<file path="src/rtl/keypad_pkg.sv">
// Shared definitions for the 4x4 keypad matrix emulator.
//   state_t    : command sequencer states
//   KEY_*      : bit slices of the 4-bit key index {row[1:0], col[1:0]}
//   COL_IDLE   : column sense value with no contact (active-low, all high)
//   lfsr_next  : one step of the 16-bit Fibonacci LFSR (taps 16,14,13,11),
//                right-shifting so bit 0 is the output bit
package keypad_pkg;

  typedef enum logic [2:0] {
    IDLE,
    P_BOUNCE,
    HOLD,
    R_BOUNCE,
    GAP
  } state_t;

  localparam int KEY_ROW_MSB = 3;
  localparam int KEY_ROW_LSB = 2;
  localparam int KEY_COL_MSB = 1;
  localparam int KEY_COL_LSB = 0;

  localparam logic [3:0] COL_IDLE = 4'b1111;

  function automatic logic [15:0] lfsr_next(input logic [15:0] s);
    return {s[0] ^ s[2] ^ s[3] ^ s[5], s[15:1]};
  endfunction

endpackage

</file>
<file path="src/rtl/keypad_matrix_emulator_bounce_gen.sv">
// bounce_gen: contact-bounce pattern generator for one bounce phase.
// Restarted by 'start' on the edge that enters a bounce phase, then runs
// while 'en' is high, producing one contact level per BOUNCE_STEP cycles.
//   clk, reset  : clock, async active-low reset
//   start       : restart the step counter and load the first level
//   en          : phase active (counters advance)
//   press       : 1 for the press phase, 0 for release; this is both the
//                 first level of the alternating pattern and the forced
//                 level of the final step in LFSR mode
//   steps       : number of bounce steps in this phase (non-zero)
//   level       : contact level for the current step
//   step_done   : last cycle of the current step
//   last_step   : current step is the final one of the phase
// Macro KEYPAD_LFSR_BOUNCE_EN: per-step level taken from LFSR bit 0.
module bounce_gen
  import keypad_pkg::*;
#(
  parameter int          BOUNCE_STEP = 64,
  parameter logic [15:0] LFSR_SEED   = 16'hACE1
) (
  input  logic       clk,
  input  logic       reset,
  input  logic       start,
  input  logic       en,
  input  logic       press,
  input  logic [7:0] steps,
  output logic       level,
  output logic       step_done,
  output logic       last_step
);

  localparam int            CW        = (BOUNCE_STEP > 1) ? $clog2(BOUNCE_STEP) : 1;
  localparam logic [CW-1:0] STEP_LAST = CW'(BOUNCE_STEP - 1);

  // An all-zero seed would lock the LFSR at zero forever.
  if (LFSR_SEED == 16'h0000) begin : g_seed_chk
    $error("bounce_gen: LFSR_SEED must be non-zero");
  end

  logic [CW-1:0] cyc_cnt;
  logic [7:0]    step_cnt;

  assign step_done = (cyc_cnt == STEP_LAST);
  assign last_step = (step_cnt == steps - 8'd1);

  always_ff @(posedge clk or negedge reset) begin
    if (!reset) begin
      cyc_cnt  <= '0;
      step_cnt <= '0;
    end else if (start) begin
      cyc_cnt  <= '0;
      step_cnt <= '0;
    end else if (en) begin
      cyc_cnt <= step_done ? '0 : cyc_cnt + CW'(1);
      if (step_done) step_cnt <= step_cnt + 8'd1;
    end
  end

`ifdef KEYPAD_LFSR_BOUNCE_EN
  logic [15:0] lfsr;
  logic [15:0] lfsr_nxt;
  logic        next_last;  // the step about to begin is the final one

  assign lfsr_nxt  = lfsr_next(lfsr);
  assign next_last = (step_cnt == steps - 8'd2);

  // Each step consumes one LFSR value; the state carries over between phases.
  always_ff @(posedge clk or negedge reset) begin
    if (!reset) begin
      lfsr  <= LFSR_SEED;
      level <= 1'b0;
    end else if (start) begin
      level <= (steps == 8'd1) ? press : lfsr[0];
    end else if (en && step_done) begin
      lfsr  <= lfsr_nxt;
      level <= next_last ? press : lfsr_nxt[0];
    end
  end
`else
  always_ff @(posedge clk or negedge reset) begin
    if (!reset)                 level <= 1'b0;
    else if (start)             level <= press;
    else if (en && step_done)   level <= ~level;
  end
`endif

endmodule

</file>
<file path="src/rtl/keypad_matrix_emulator.sv">
// keypad_matrix_emulator: responder side of a 4x4 row-select/column-sense
// keypad. A press command (valid/ready) walks press bounce, hold, release
// bounce and a released gap, then pulses done.
//   clk, reset            : clock, async active-low reset
//   cmd_valid/cmd_ready   : command handshake (ready only while idle)
//   cmd_key               : {row[1:0], col[1:0]}
//   cmd_hold              : stable contact cycles (0 treated as 1)
//   cmd_bounce            : bounce steps per edge (0 skips both bounce phases)
//   r_sel                 : active-low row drive from the scanner
//   col                   : active-low column sense, registered
//   key_down              : registered contact state
//   busy, done            : command in progress / one-cycle completion pulse
// Macro KEYPAD_LFSR_BOUNCE_EN: pseudo-random bounce (see bounce_gen).
module keypad_matrix_emulator
  import keypad_pkg::*;
#(
  parameter int          CNT_W       = 24,
  parameter int          BOUNCE_STEP = 64,
  parameter int          GAP_CYCLES  = 1024,
  parameter logic [15:0] LFSR_SEED   = 16'hACE1
) (
  input  logic             clk,
  input  logic             reset,
  input  logic             cmd_valid,
  output logic             cmd_ready,
  input  logic [3:0]       cmd_key,
  input  logic [CNT_W-1:0] cmd_hold,
  input  logic [7:0]       cmd_bounce,
  input  logic [3:0]       r_sel,
  output logic [3:0]       col,
  output logic             key_down,
  output logic             busy,
  output logic             done
);

  localparam logic [CNT_W-1:0] GAP_LAST = CNT_W'(GAP_CYCLES - 1);

  state_t           state, state_d;
  logic [CNT_W-1:0] cnt, cnt_d;
  logic [CNT_W-1:0] hold_last;
  logic [3:0]       key_q;
  logic [CNT_W-1:0] hold_q;
  logic [7:0]       bounce_q;
  logic             ld_cmd;
  logic             contact;
  logic             done_d;
  logic [3:0]       col_d;

  logic       bg_start, bg_en, bg_press;
  logic [7:0] bg_steps;
  logic       bg_level, bg_step_done, bg_last_step;

  assign cmd_ready = (state == IDLE);
  assign busy      = (state != IDLE);
  assign hold_last = (hold_q == '0) ? '0 : hold_q - CNT_W'(1);
  assign bg_en     = (state == P_BOUNCE) || (state == R_BOUNCE);
  // At accept the bounce count is not latched yet, so feed it straight through.
  assign bg_steps  = (state == IDLE) ? cmd_bounce : bounce_q;

  bounce_gen #(
    .BOUNCE_STEP (BOUNCE_STEP),
    .LFSR_SEED   (LFSR_SEED)
  ) u_bounce (
    .clk       (clk),
    .reset     (reset),
    .start     (bg_start),
    .en        (bg_en),
    .press     (bg_press),
    .steps     (bg_steps),
    .level     (bg_level),
    .step_done (bg_step_done),
    .last_step (bg_last_step)
  );

  always_comb begin
    state_d  = state;
    cnt_d    = cnt;
    contact  = 1'b0;
    ld_cmd   = 1'b0;
    done_d   = 1'b0;
    bg_start = 1'b0;
    bg_press = 1'b0;
    case (state)
      IDLE: begin
        bg_press = 1'b1;
        if (cmd_valid) begin
          ld_cmd = 1'b1;
          cnt_d  = '0;
          if (cmd_bounce != 8'd0) begin
            state_d  = P_BOUNCE;
            bg_start = 1'b1;
          end else begin
            state_d = HOLD;
          end
        end
      end
      P_BOUNCE: begin
        contact  = bg_level;
        bg_press = 1'b1;
        if (bg_step_done && bg_last_step) begin
          state_d = HOLD;
          cnt_d   = '0;
        end
      end
      HOLD: begin
        contact = 1'b1;
        if (cnt == hold_last) begin
          cnt_d = '0;
          if (bounce_q != 8'd0) begin
            state_d  = R_BOUNCE;
            bg_start = 1'b1;
          end else begin
            state_d = GAP;
          end
        end else begin
          cnt_d = cnt + CNT_W'(1);
        end
      end
      R_BOUNCE: begin
        contact = bg_level;
        if (bg_step_done && bg_last_step) begin
          state_d = GAP;
          cnt_d   = '0;
        end
      end
      GAP: begin
        if (cnt == GAP_LAST) begin
          state_d = IDLE;
          done_d  = 1'b1;
          cnt_d   = '0;
        end else begin
          cnt_d = cnt + CNT_W'(1);
        end
      end
      default: state_d = IDLE;
    endcase
  end

  // Only the selected key's row bit matters; any other low rows are ignored.
  always_comb begin
    col_d = COL_IDLE;
    if (contact && !r_sel[key_q[KEY_ROW_MSB:KEY_ROW_LSB]])
      col_d[key_q[KEY_COL_MSB:KEY_COL_LSB]] = 1'b0;
  end

  always_ff @(posedge clk or negedge reset) begin
    if (!reset) begin
      state    <= IDLE;
      cnt      <= '0;
      key_q    <= '0;
      hold_q   <= '0;
      bounce_q <= '0;
      col      <= COL_IDLE;
      key_down <= 1'b0;
      done     <= 1'b0;
    end else begin
      state    <= state_d;
      cnt      <= cnt_d;
      col      <= col_d;
      key_down <= contact;
      done     <= done_d;
      if (ld_cmd) begin
        key_q    <= cmd_key;
        hold_q   <= cmd_hold;
        bounce_q <= cmd_bounce;
      end
    end
  end

endmodule

</file>
<file path="config.mk">
export PLATFORM = asap7
export DESIGN_NAME = keypad_matrix_emulator
export DESIGN_NICKNAME = d
export VERILOG_FILES = /design/src/rtl/keypad_pkg.sv /design/src/rtl/keypad_matrix_emulator_bounce_gen.sv /design/src/rtl/keypad_matrix_emulator.sv
export SDC_FILE = /design/constraint.sdc
export NUM_CORES = 1
export LEC_CHECK = 0
export BUFFER_PORTS_ARGS = -buffer_cell BUFx4_ASAP7_75t_R
export CAP_MARGIN = 0
export CORE_ASPECT_RATIO = 0.8
export CORE_MARGIN = 0.5
export CORE_UTILIZATION = 55
export CORNER = TC
export CTS_CLUSTER_DIAMETER = 25
export DETAILED_ROUTE_END_ITERATION = 8
export GPL_TIMING_DRIVEN = 0
export HOLD_SLACK_MARGIN = 2.0
export PLACE_DENSITY = 0.87
export SYNTH_ARGS = -nofsm -noshare
export SYNTH_HDL_FRONTEND = slang
export SYNTH_SLANG_ARGS = --single-unit
export TNS_END_PERCENT = 10
</file>
<file path="constraint.sdc">
# times in ps, capacitances in fF
create_clock -name clk -period 540 [get_ports clk]
set_clock_uncertainty 20 [all_clocks]
set_input_delay 54 -clock clk [delete_from_list [all_inputs] [get_ports clk]]
set_output_delay 54 -clock clk [all_outputs]
set_load 3 [all_outputs]
</file>
==> results of run 1 <==
==> registers in the layout (all words and copies together), names as in the netlist <==
register and count:
u_bounce.level 1, hold_q 24, key_q 4, key_down 1, cnt 24, u_bounce.cyc_cnt 6
col 4, state 3, done 1, u_bounce.step_cnt 8, bounce_q 8
==> cells in the final DEF, fill, tap and decap left out, types with 7 or more instances in the layout <==
cell,n
TIEHIx1,84
OA211x2,12
INVx1,72
OA21x2,15
BUFx4,59
XNOR2x2,25
NAND2x1,34
OAI21x1,11
OR2x2,8
DFFASRHQNx1,84
BUFx2,56
NOR2x1,42
BUFx3,30
XOR2x2,14
AND2x2,19
OR4x1,14
AO32x1,9
AND4x1,33
AND3x1,55
OR3x1,21
AOI21x1,12
AO21x1,92
OR5x1,7
AND5x1,8
==> layer usage <==
layer,wire (um),part of all wire (%)
M6,0,0
M4,265,14
M3,952,49
M5,34,1.8
M7,0,0
M2,684,35
==> report_power, final <==
group	internal, mW	switching [mW]
clock network	0.0486	0.0671
registers	0.224	0.0494
logic	0.353	0.366
total	0.626	0.482
==> final cells by class <==
class / count / share of cell area (%)
Multi-Input combinational cell: 473 / 47.5
Sequential cell: 84 / 30.3
Timing Repair Buffer: 103 / 8.88
Tie cell: 84 / 3.49
Inverter: 72 / 2.99
Buffer: 37 / 2.94
Tap cell: 82 / 2.27
Clock buffer: 12 / 1.27
Clock inverter: 4 / 0.374
==> final timing paths <==
kind / from / end / slack, ps / cells past startpoint
max: hold_q[13] / cnt[4] / 6 / 13
min: reset / u_bounce.step_cnt[2] / 0.3 / 2
max reg2reg: hold_q[13] / cnt[4] / 6 / 13
min reg2reg: key_q[0] / col[2] / 39 / 1
max in group asynchronous: reset / col[0] / 368 / 2
min in group clk: cmd_bounce[1] / bounce_q[1] / 6 / 3
==> cell usage after synthesis (12+ instances only) <==
cell         number  area [um^2]
BUFx2            31         2.26
AND2x2           21         1.84
OA211x2          12         1.40
AND4x1           34         3.47
XNOR2x2          25         4.01
OR3x1            21         1.84
INVx1            72         3.15
OA21x2           15         1.53
XOR2x2           14         2.25
NAND2x1          34         2.97
NOR2x1           42         3.67
AOI21x1          12         1.40
AND3x1           55         4.81
OR4x1            15         1.53
DFFASRHQNx1      84         31.8
AO21x1           92         8.05
==> critical path, stage by stage, from the launching register on <==
cell and delay [ps]:
DFFASRHQNx1 62, BUFx6f 25, AND5x2 48, AND4x1 43, BUFx6f 26, AND4x1 39, NOR2x1 12, AO221x1 33
OR5x1 51, OR5x1 56, AND2x4 26, BUFx3 28, AO21x1 26, AO22x2 27
==> cells by family (layout without fill, tap and decap cells) <==
| logic type | count (synthesis) | after routing |
|---|---|---|
| AO/OA/AOI/OAI | 178 | 178 |
| buffers and inverters | 109 | 228 |
| other | 1 | 84 |
| flip-flops | 84 | 84 |
| XOR/XNOR | 39 | 39 |
| AND/OR/NAND/NOR | 256 | 256 |
==> through the flow <==
step	cells	TNS (ps)	util (%)
detailed placement	882	-333	63.6
global route	951	-0.809	67.7
CTS	934	0	66.6
finish	951	0	67.7
global placement	882	-269	63.6
floorplan	750	0	-
==> timing repair <==
item | CTS | global route
pin swaps | 1 | 5
hold buffers | 20 | 7
cloned | 0 | 0
resized for setup | 3 | 8
endpoints found under the setup margin | 36 | 32
hold endpoints to repair | 20 | 15
setup buffers | 16 | 10
==> results.cfg, run 1 <==
[timing]
fin_ws_ps = 6.12
relSlewSlack_pct = 18.3
hold_viol = 0
timing.hold.ws_ps = 0.348
tightest_slew_ps = 261
finalCritPeriodShare_pct = 98.9
setup_violations = 0
fmax_mhz = 1870
finalCriticalPeriod_ps = 534
drv_slew = 0

[logic_synthesis]
synthDistinctLibCells = 40
yosysSeqAreaShare_pct = 36.3
synth_comb_area_leader = simple AND/OR/NAND/NOR gates
async_flop_share_pct = 100
yosys.area_share.adder_pct = 0
synthesis.area_um2 = 87.8
synth_compound_area_share_pct = 21.9
synthFlopType = DFFASRHQNx1
synth_warnings = 1
avgSynthCellArea_um2 = 0.132
synthSimpleGateAreaFrac_pct = 27.8
synth_seq_cells = 84
syn_inst = 667
synthXorXnorAreaFrac_pct = 7.13

[clock_tree]
numCtsBuffers = 9
insertion_delay_ps = 67
cts_sinks = 84
clk_pin_slew_ps = 28
ctsLongestPathBuffers = 2
cts-htree-levels = 3
cts_tree = done
cts_root_buf = BUFx4

[placed_design]
place_area_um2 = 98.9
pre_cts_slack_ps = -20.1
dpl.hpwl_mm = 1.44
port_buffers = 50
gp_congestion = 0.599

[grt]
top_usage_layer = M2
grt_pass1_vias = 6503
m3_usage_pct = 25.7
use_m4_pct = 3.24
grtUsagem2_pct = 31.8
overflow = 0
grtUsageTotal_pct = 12.9
grt_start_max_net_pins = 85
grt_pass1_wl_mm = 3.10

[floorplan]
die_area_um2 = 186
coreArea_um2 = 155
rows = 41
dieHeight_um = 12.3
pin_count = 51
initial_utilization_pct = 56.5
die_w_um = 15.1

[pwr]
p_leak_nw = 77.8
finalPower_mw = 1.11
worst_ir_drop_vdd_v = 0.00347
p_per_area_nw_per_um2 = 10500

[route]
vias = 7214
viasPerCell = 7.59
drc_errors = 0
wl_mm = 1.94
routedWlPerCell_um = 2.04
drt_first_pass_iters = 4
drtIter0Drc = 142
ant_nets = 0

[final_layout]
multiInputGateArea_um2 = 50.0
final_area_um2 = 105
regArea_um2 = 31.8
syn_to_final_growth_pct = 19.9
layout.nets = 907
diodes = 0
nFillCells = 729
drive_above_1_share_pct = 30.5

[critical_path]
critPathKind = reg -> reg
arrival_ps = 575
crit_path_start_kind = flop
crit_fanout = 10
setup.worst_path.end_class = flop
crit_required_ps = 581

[outcome]
status = finished, final reports clean

[flow_run]
maxCapViolCount = 0

[worst_hold_path]
hold_path_class = in -> async
(Power assumes the default switching activity.)
==> run 2: changes to the inputs <==
Settings changed: SETUP_SLACK_MARGIN from default to 40.0.
==> results.cfg, run 2 (synthesized netlist as in run 1, its figures left out) <==
[critical_path]
critical-path-slowest-cell = DFFASRHQNx1
crit_buf_inv = 2
worstPathCellList = BUFx3 -> AND4x1 -> AND4x2 -> XOR2x2 -> OR4x1 -> OA211x2 -> OR5x1 -> OR5x1 -> AND2x4 -> BUFx4f -> AO21x1 -> AO21x1
crit_fanout = 10
crit_path_start_kind = flop
critPathKind = reg -> reg
critPathTopFamily = simple AND/OR/NAND/NOR gates
crit_required_ps = 580
critPathMaxStageDelay_ps = 71
arrival_ps = 552
setup.worst_path.end_class = flop

[timing]
tightest_slew_ps = 228
finalCriticalPeriod_ps = 512
drv_slew = 0
relSlewSlack_pct = 28.7
setup_violations = 0
finalCritPeriodShare_pct = 94.7
fmax_mhz = 1950
hold_viol = 5
rsz0062_at_grt = true
timing.hold.ws_ps = -3.88

[route]
ant_nets = 0
viasPerCell = 7.74
drt_first_pass_iters = 4
drtIter0Drc = 224
drc_errors = 0
routedWlPerCell_um = 2.09
vias = 7442
wl_mm = 2.01

[pwr]
p_per_area_nw_per_um2 = 10800
worst_ir_drop_vdd_v = 0.00384
p_leak_nw = 81.0

[grt]
grtUsageTotal_pct = 13.6
overflow = 0
grt_start_max_net_pins = 85
grt_pass1_wl_mm = 3.22
grt_pass1_vias = 6713

[placed_design]
gp_congestion = 0.613
dpl.hpwl_mm = 1.45
port_buffers = 50

[floorplan]
rows = 41
initial_utilization_pct = 56.5
die_area_um2 = 186
pin_count = 51
die_w_um = 15.1
dieHeight_um = 12.3
coreArea_um2 = 155

[final_layout]
final_common_cell = AO21x1
final_cell_mix = AO21x1, DFFASRHQNx1, TIEHIx1, INVx1, BUFx4
nFillCells = 738
layout.nets = 919
drive_above_1_share_pct = 31.8
largestRegisters = cnt: 24 flops, hold_q: 24 flops
final_util_pct = 68.9
diodes = 0
syn_to_final_growth_pct = 22.0

[clock_tree]
ctsLongestPathBuffers = 2
cts_root_buf = BUFx4
clk_pin_slew_ps = 26
cts_tree = done
cts-htree-levels = 3
insertion_delay_ps = 67
numCtsBuffers = 9
cts_sinks = 84

[outcome]
violations = hold timing
status = finished, violations left

[worst_hold_path]
hold_path_class = in -> async

[flow_run]
maxCapViolCount = 0
==> run 2: area by class of cell <==
type	instances	area, um^2	area share, %
Sequential cell	84	31.8	29.7
Timing Repair Buffer	115	10.5	9.80
Multi-Input combinational cell	473	50.4	47.0
Clock buffer	13	1.47	1.37
Tap cell	82	2.39	2.23
Inverter	72	3.15	2.94
Tie cell	84	3.67	3.43
Buffer	37	3.53	3.29
Clock inverter	2	0.204	0.191
==> run 2: through the flow <==
| step | setup WS (ps) | std cells | area [um^2] | total power, mW | setup TNS (ps) |
|---|---|---|---|---|---|
| floorplan | 31.9 | 750 | 91.8 | 0.853 | 0 |
| global placement | -7.17 | 882 | 99.3 | 0.936 | -10.7 |
| detailed placement | -11.3 | 882 | 99.3 | 0.951 | -58.9 |
| CTS | 31.7 | 956 | 107 | 1.14 | 0 |
| global route | 20.2 | 962 | 107 | 1.20 | 0 |
| finish | 28.4 | 962 | 107 | 1.16 | 0 |
==> run 2: timing repair <==
action,CTS,global route
gates resized for setup,16,4
setup buffers,42,3
pin swaps,16,6
endpoints found under the setup margin,37,37
hold endpoints to repair,17,3
hold buffers,17,3
==> run 2: final timing paths <==
kind,start,to,slack (ps),cells past startpoint
max,hold_q[10],cnt[10],28,12
min,reset,u_bounce.step_cnt[1],-4,1
max reg2reg,hold_q[10],cnt[10],28,12
min reg2reg,key_q[0],col[2],40,1
max in group asynchronous,reset,col[1],387,1
min in group clk,cmd_hold[21],hold_q[21],5,3
==> run 2: layer usage <==
metal	vias to the layer above	wire, um	GRT usage, %
M7	-	0	0
M6	0	1	0
M5	2	34	2.27
M4	58	308	3.52
M3	702	993	27.6
M2	3978	674	33.0
M1	2702	-	-
==> run 2: report_power, final <==
part           switching [mW]  internal, mW
clock network          0.0635        0.0514
logic                   0.389         0.391
registers              0.0422         0.224
total                   0.495         0.666
==> run 3: changes to the inputs <==
Settings changed: CORE_MARGIN 0.5 to default.
==> results.cfg, run 3 (synthesized netlist as in run 1, its figures left out) <==
[route]
wl_m3_um = 986
drt_first_pass_iters = 4
wl_mm = 2.06
drc_errors = 0
wirelength_m2_um = 701
viasPerCell = 7.59
ant_nets = 0
drtIter0Drc = 252
vias = 7410
dr_wl_m4_um = 312
routedWlPerCell_um = 2.11

[floorplan]
die_area_um2 = 214
dieHeight_um = 13.3
rows = 41
coreArea_um2 = 156
pin_count = 51
initial_utilization_pct = 56.3
die_w_um = 16.1

[flow_run]
maxCapViolCount = 0

[pwr]
p_per_area_nw_per_um2 = 10700
power.share.sequential_pct = 23.2
clockPowerShare_pct = 9.1
worst_ir_drop_vdd_v = 0.00332
finalPower_mw = 1.15
p_leak_nw = 81.9
comb_power_share_pct = 67.7
p_switching_mw = 0.499
internal_power_mw = 0.652
swShare_pct = 43.3

[timing]
finalCriticalPeriod_ps = 523
setup_violations = 0
drv_slew = 0
timing.hold.ws_ps = -9.97
finalCritPeriodShare_pct = 96.8
rsz0062_at_grt = true
relSlewSlack_pct = 25.8
tightest_slew_ps = 237
fmax_mhz = 1910
hold_viol = 10

[outcome]
violations = hold timing
status = finished, violations left

[final_layout]
final_common_cell = AO21x1
final_util_pct = 69.1
final_cell_mix = AO21x1, DFFASRHQNx1, TIEHIx1, INVx1, BUFx4
syn_to_final_growth_pct = 22.8
layout.nets = 932
largestRegisters = cnt: 24 flops, hold_q: 24 flops
final_area_um2 = 108
diodes = 0
drive_above_1_share_pct = 32.9

[critical_path]
setup.worst_path.end_class = flop
crit_path_start_kind = flop
critPathKind = reg -> reg
crit_fanout = 10
arrival_ps = 550
crit_required_ps = 567

[placed_design]
dpl.hpwl_mm = 1.46
gp_congestion = 0.613
place_area_um2 = 99.3
port_buffers = 50

[clock_tree]
numCtsBuffers = 9
cts_sinks = 84
clk_pin_slew_ps = 27
ctsLongestPathBuffers = 2
cts_tree = done
cts-htree-levels = 3
insertion_delay_ps = 69
cts_root_buf = BUFx4

[grt]
grtUsageTotal_pct = 11.3
grt_pass1_vias = 6464
grt_start_max_net_pins = 85
grt_pass1_wl_mm = 3.15
overflow = 0

[worst_hold_path]
hold_path_class = in -> async
## run 3: metrics by stage
| step | setup slack [ps] | TNS, ps | instances | hold WS, ps |
|---|---|---|---|---|
| global placement | -7.07 | -11.0 | 882 | 40.0 |
| global route | 10.6 | 0 | 976 | 2.12 |
| detailed placement | -11.3 | -45.8 | 882 | 40.5 |
| CTS | 19.8 | 0 | 945 | 2.97 |
| floorplan | 31.9 | 0 | 750 | 7.33 |
| finish | 17.2 | 0 | 976 | -9.97 |
## run 3: path summary, 6_finish.rpt
kind,startpoint,endpoint,slack [ps],cells after the start
max,hold_q[6],state[1],17,11
min,reset,u_bounce.step_cnt[1],-10,1
max reg2reg,hold_q[6],state[1],17,11
min reg2reg,key_q[0],col[2],39,1
max in group asynchronous,reset,col[1],388,1
min in group clk,cmd_hold[7],hold_q[7],6,3
## run 3: cell type report
class | instances | area, um^2
well taps | 82 | 2.39
inverters | 72 | 3.15
flip-flops and latches | 84 | 31.8
clock inverters | 6 | 0.481
tie cells | 84 | 3.67
plain buffers | 37 | 3.48
repair buffers | 128 | 11.5
clock buffers | 10 | 0.991
fillers | 730 | 48.2
multi-input cells | 473 | 50.3
## run 3: per-layer routing
metal | track usage [%] | share of wire, % | vias up
M3 | 21.5 | 48 | 655
M2 | 27.8 | 34 | 3968
M5 | 2.96 | 2.5 | 2
M4 | 3.33 | 15 | 54
M6 | 0.228 | 0.19 | 2
M7 | 0.0267 | 0 | -
M1 | - | - | 2729
## run 3: what timing repair did
| item | 4_1_cts | 5_1_grt |
|---|---|---|
| hold endpoints to repair | 20 | 7 |
| gates resized for setup | 11 | 7 |
| hold buffers | 20 | 7 |
| pin swaps | 9 | 9 |
| setup buffers | 27 | 24 |
| endpoints found under the setup margin | 37 | 38 |
| gates cloned | 0 | 0 |
## run 3: worst max-delay path, stage by stage (launching register included)
cell and delay, ps:
DFFASRHQNx1 73, AND4x2 52, AND5x2 47, XOR2x2 30, OR5x1 44, OA211x2 41
OR5x1 47, OR5x1 55, AND2x4 29, BUFx12f 21, OR2x2 27, OAI22x1 14
## run 3: power by group through the flow
stage | logic, mW | registers, mW | clock network (mW)
floorplan | 0.573 | 0.280 | 0
global placement | 0.649 | 0.289 | 0
detailed placement | 0.661 | 0.291 | 0
CTS | 0.727 | 0.267 | 0.105
global route | 0.807 | 0.269 | 0.111
finish | 0.780 | 0.267 | 0.105
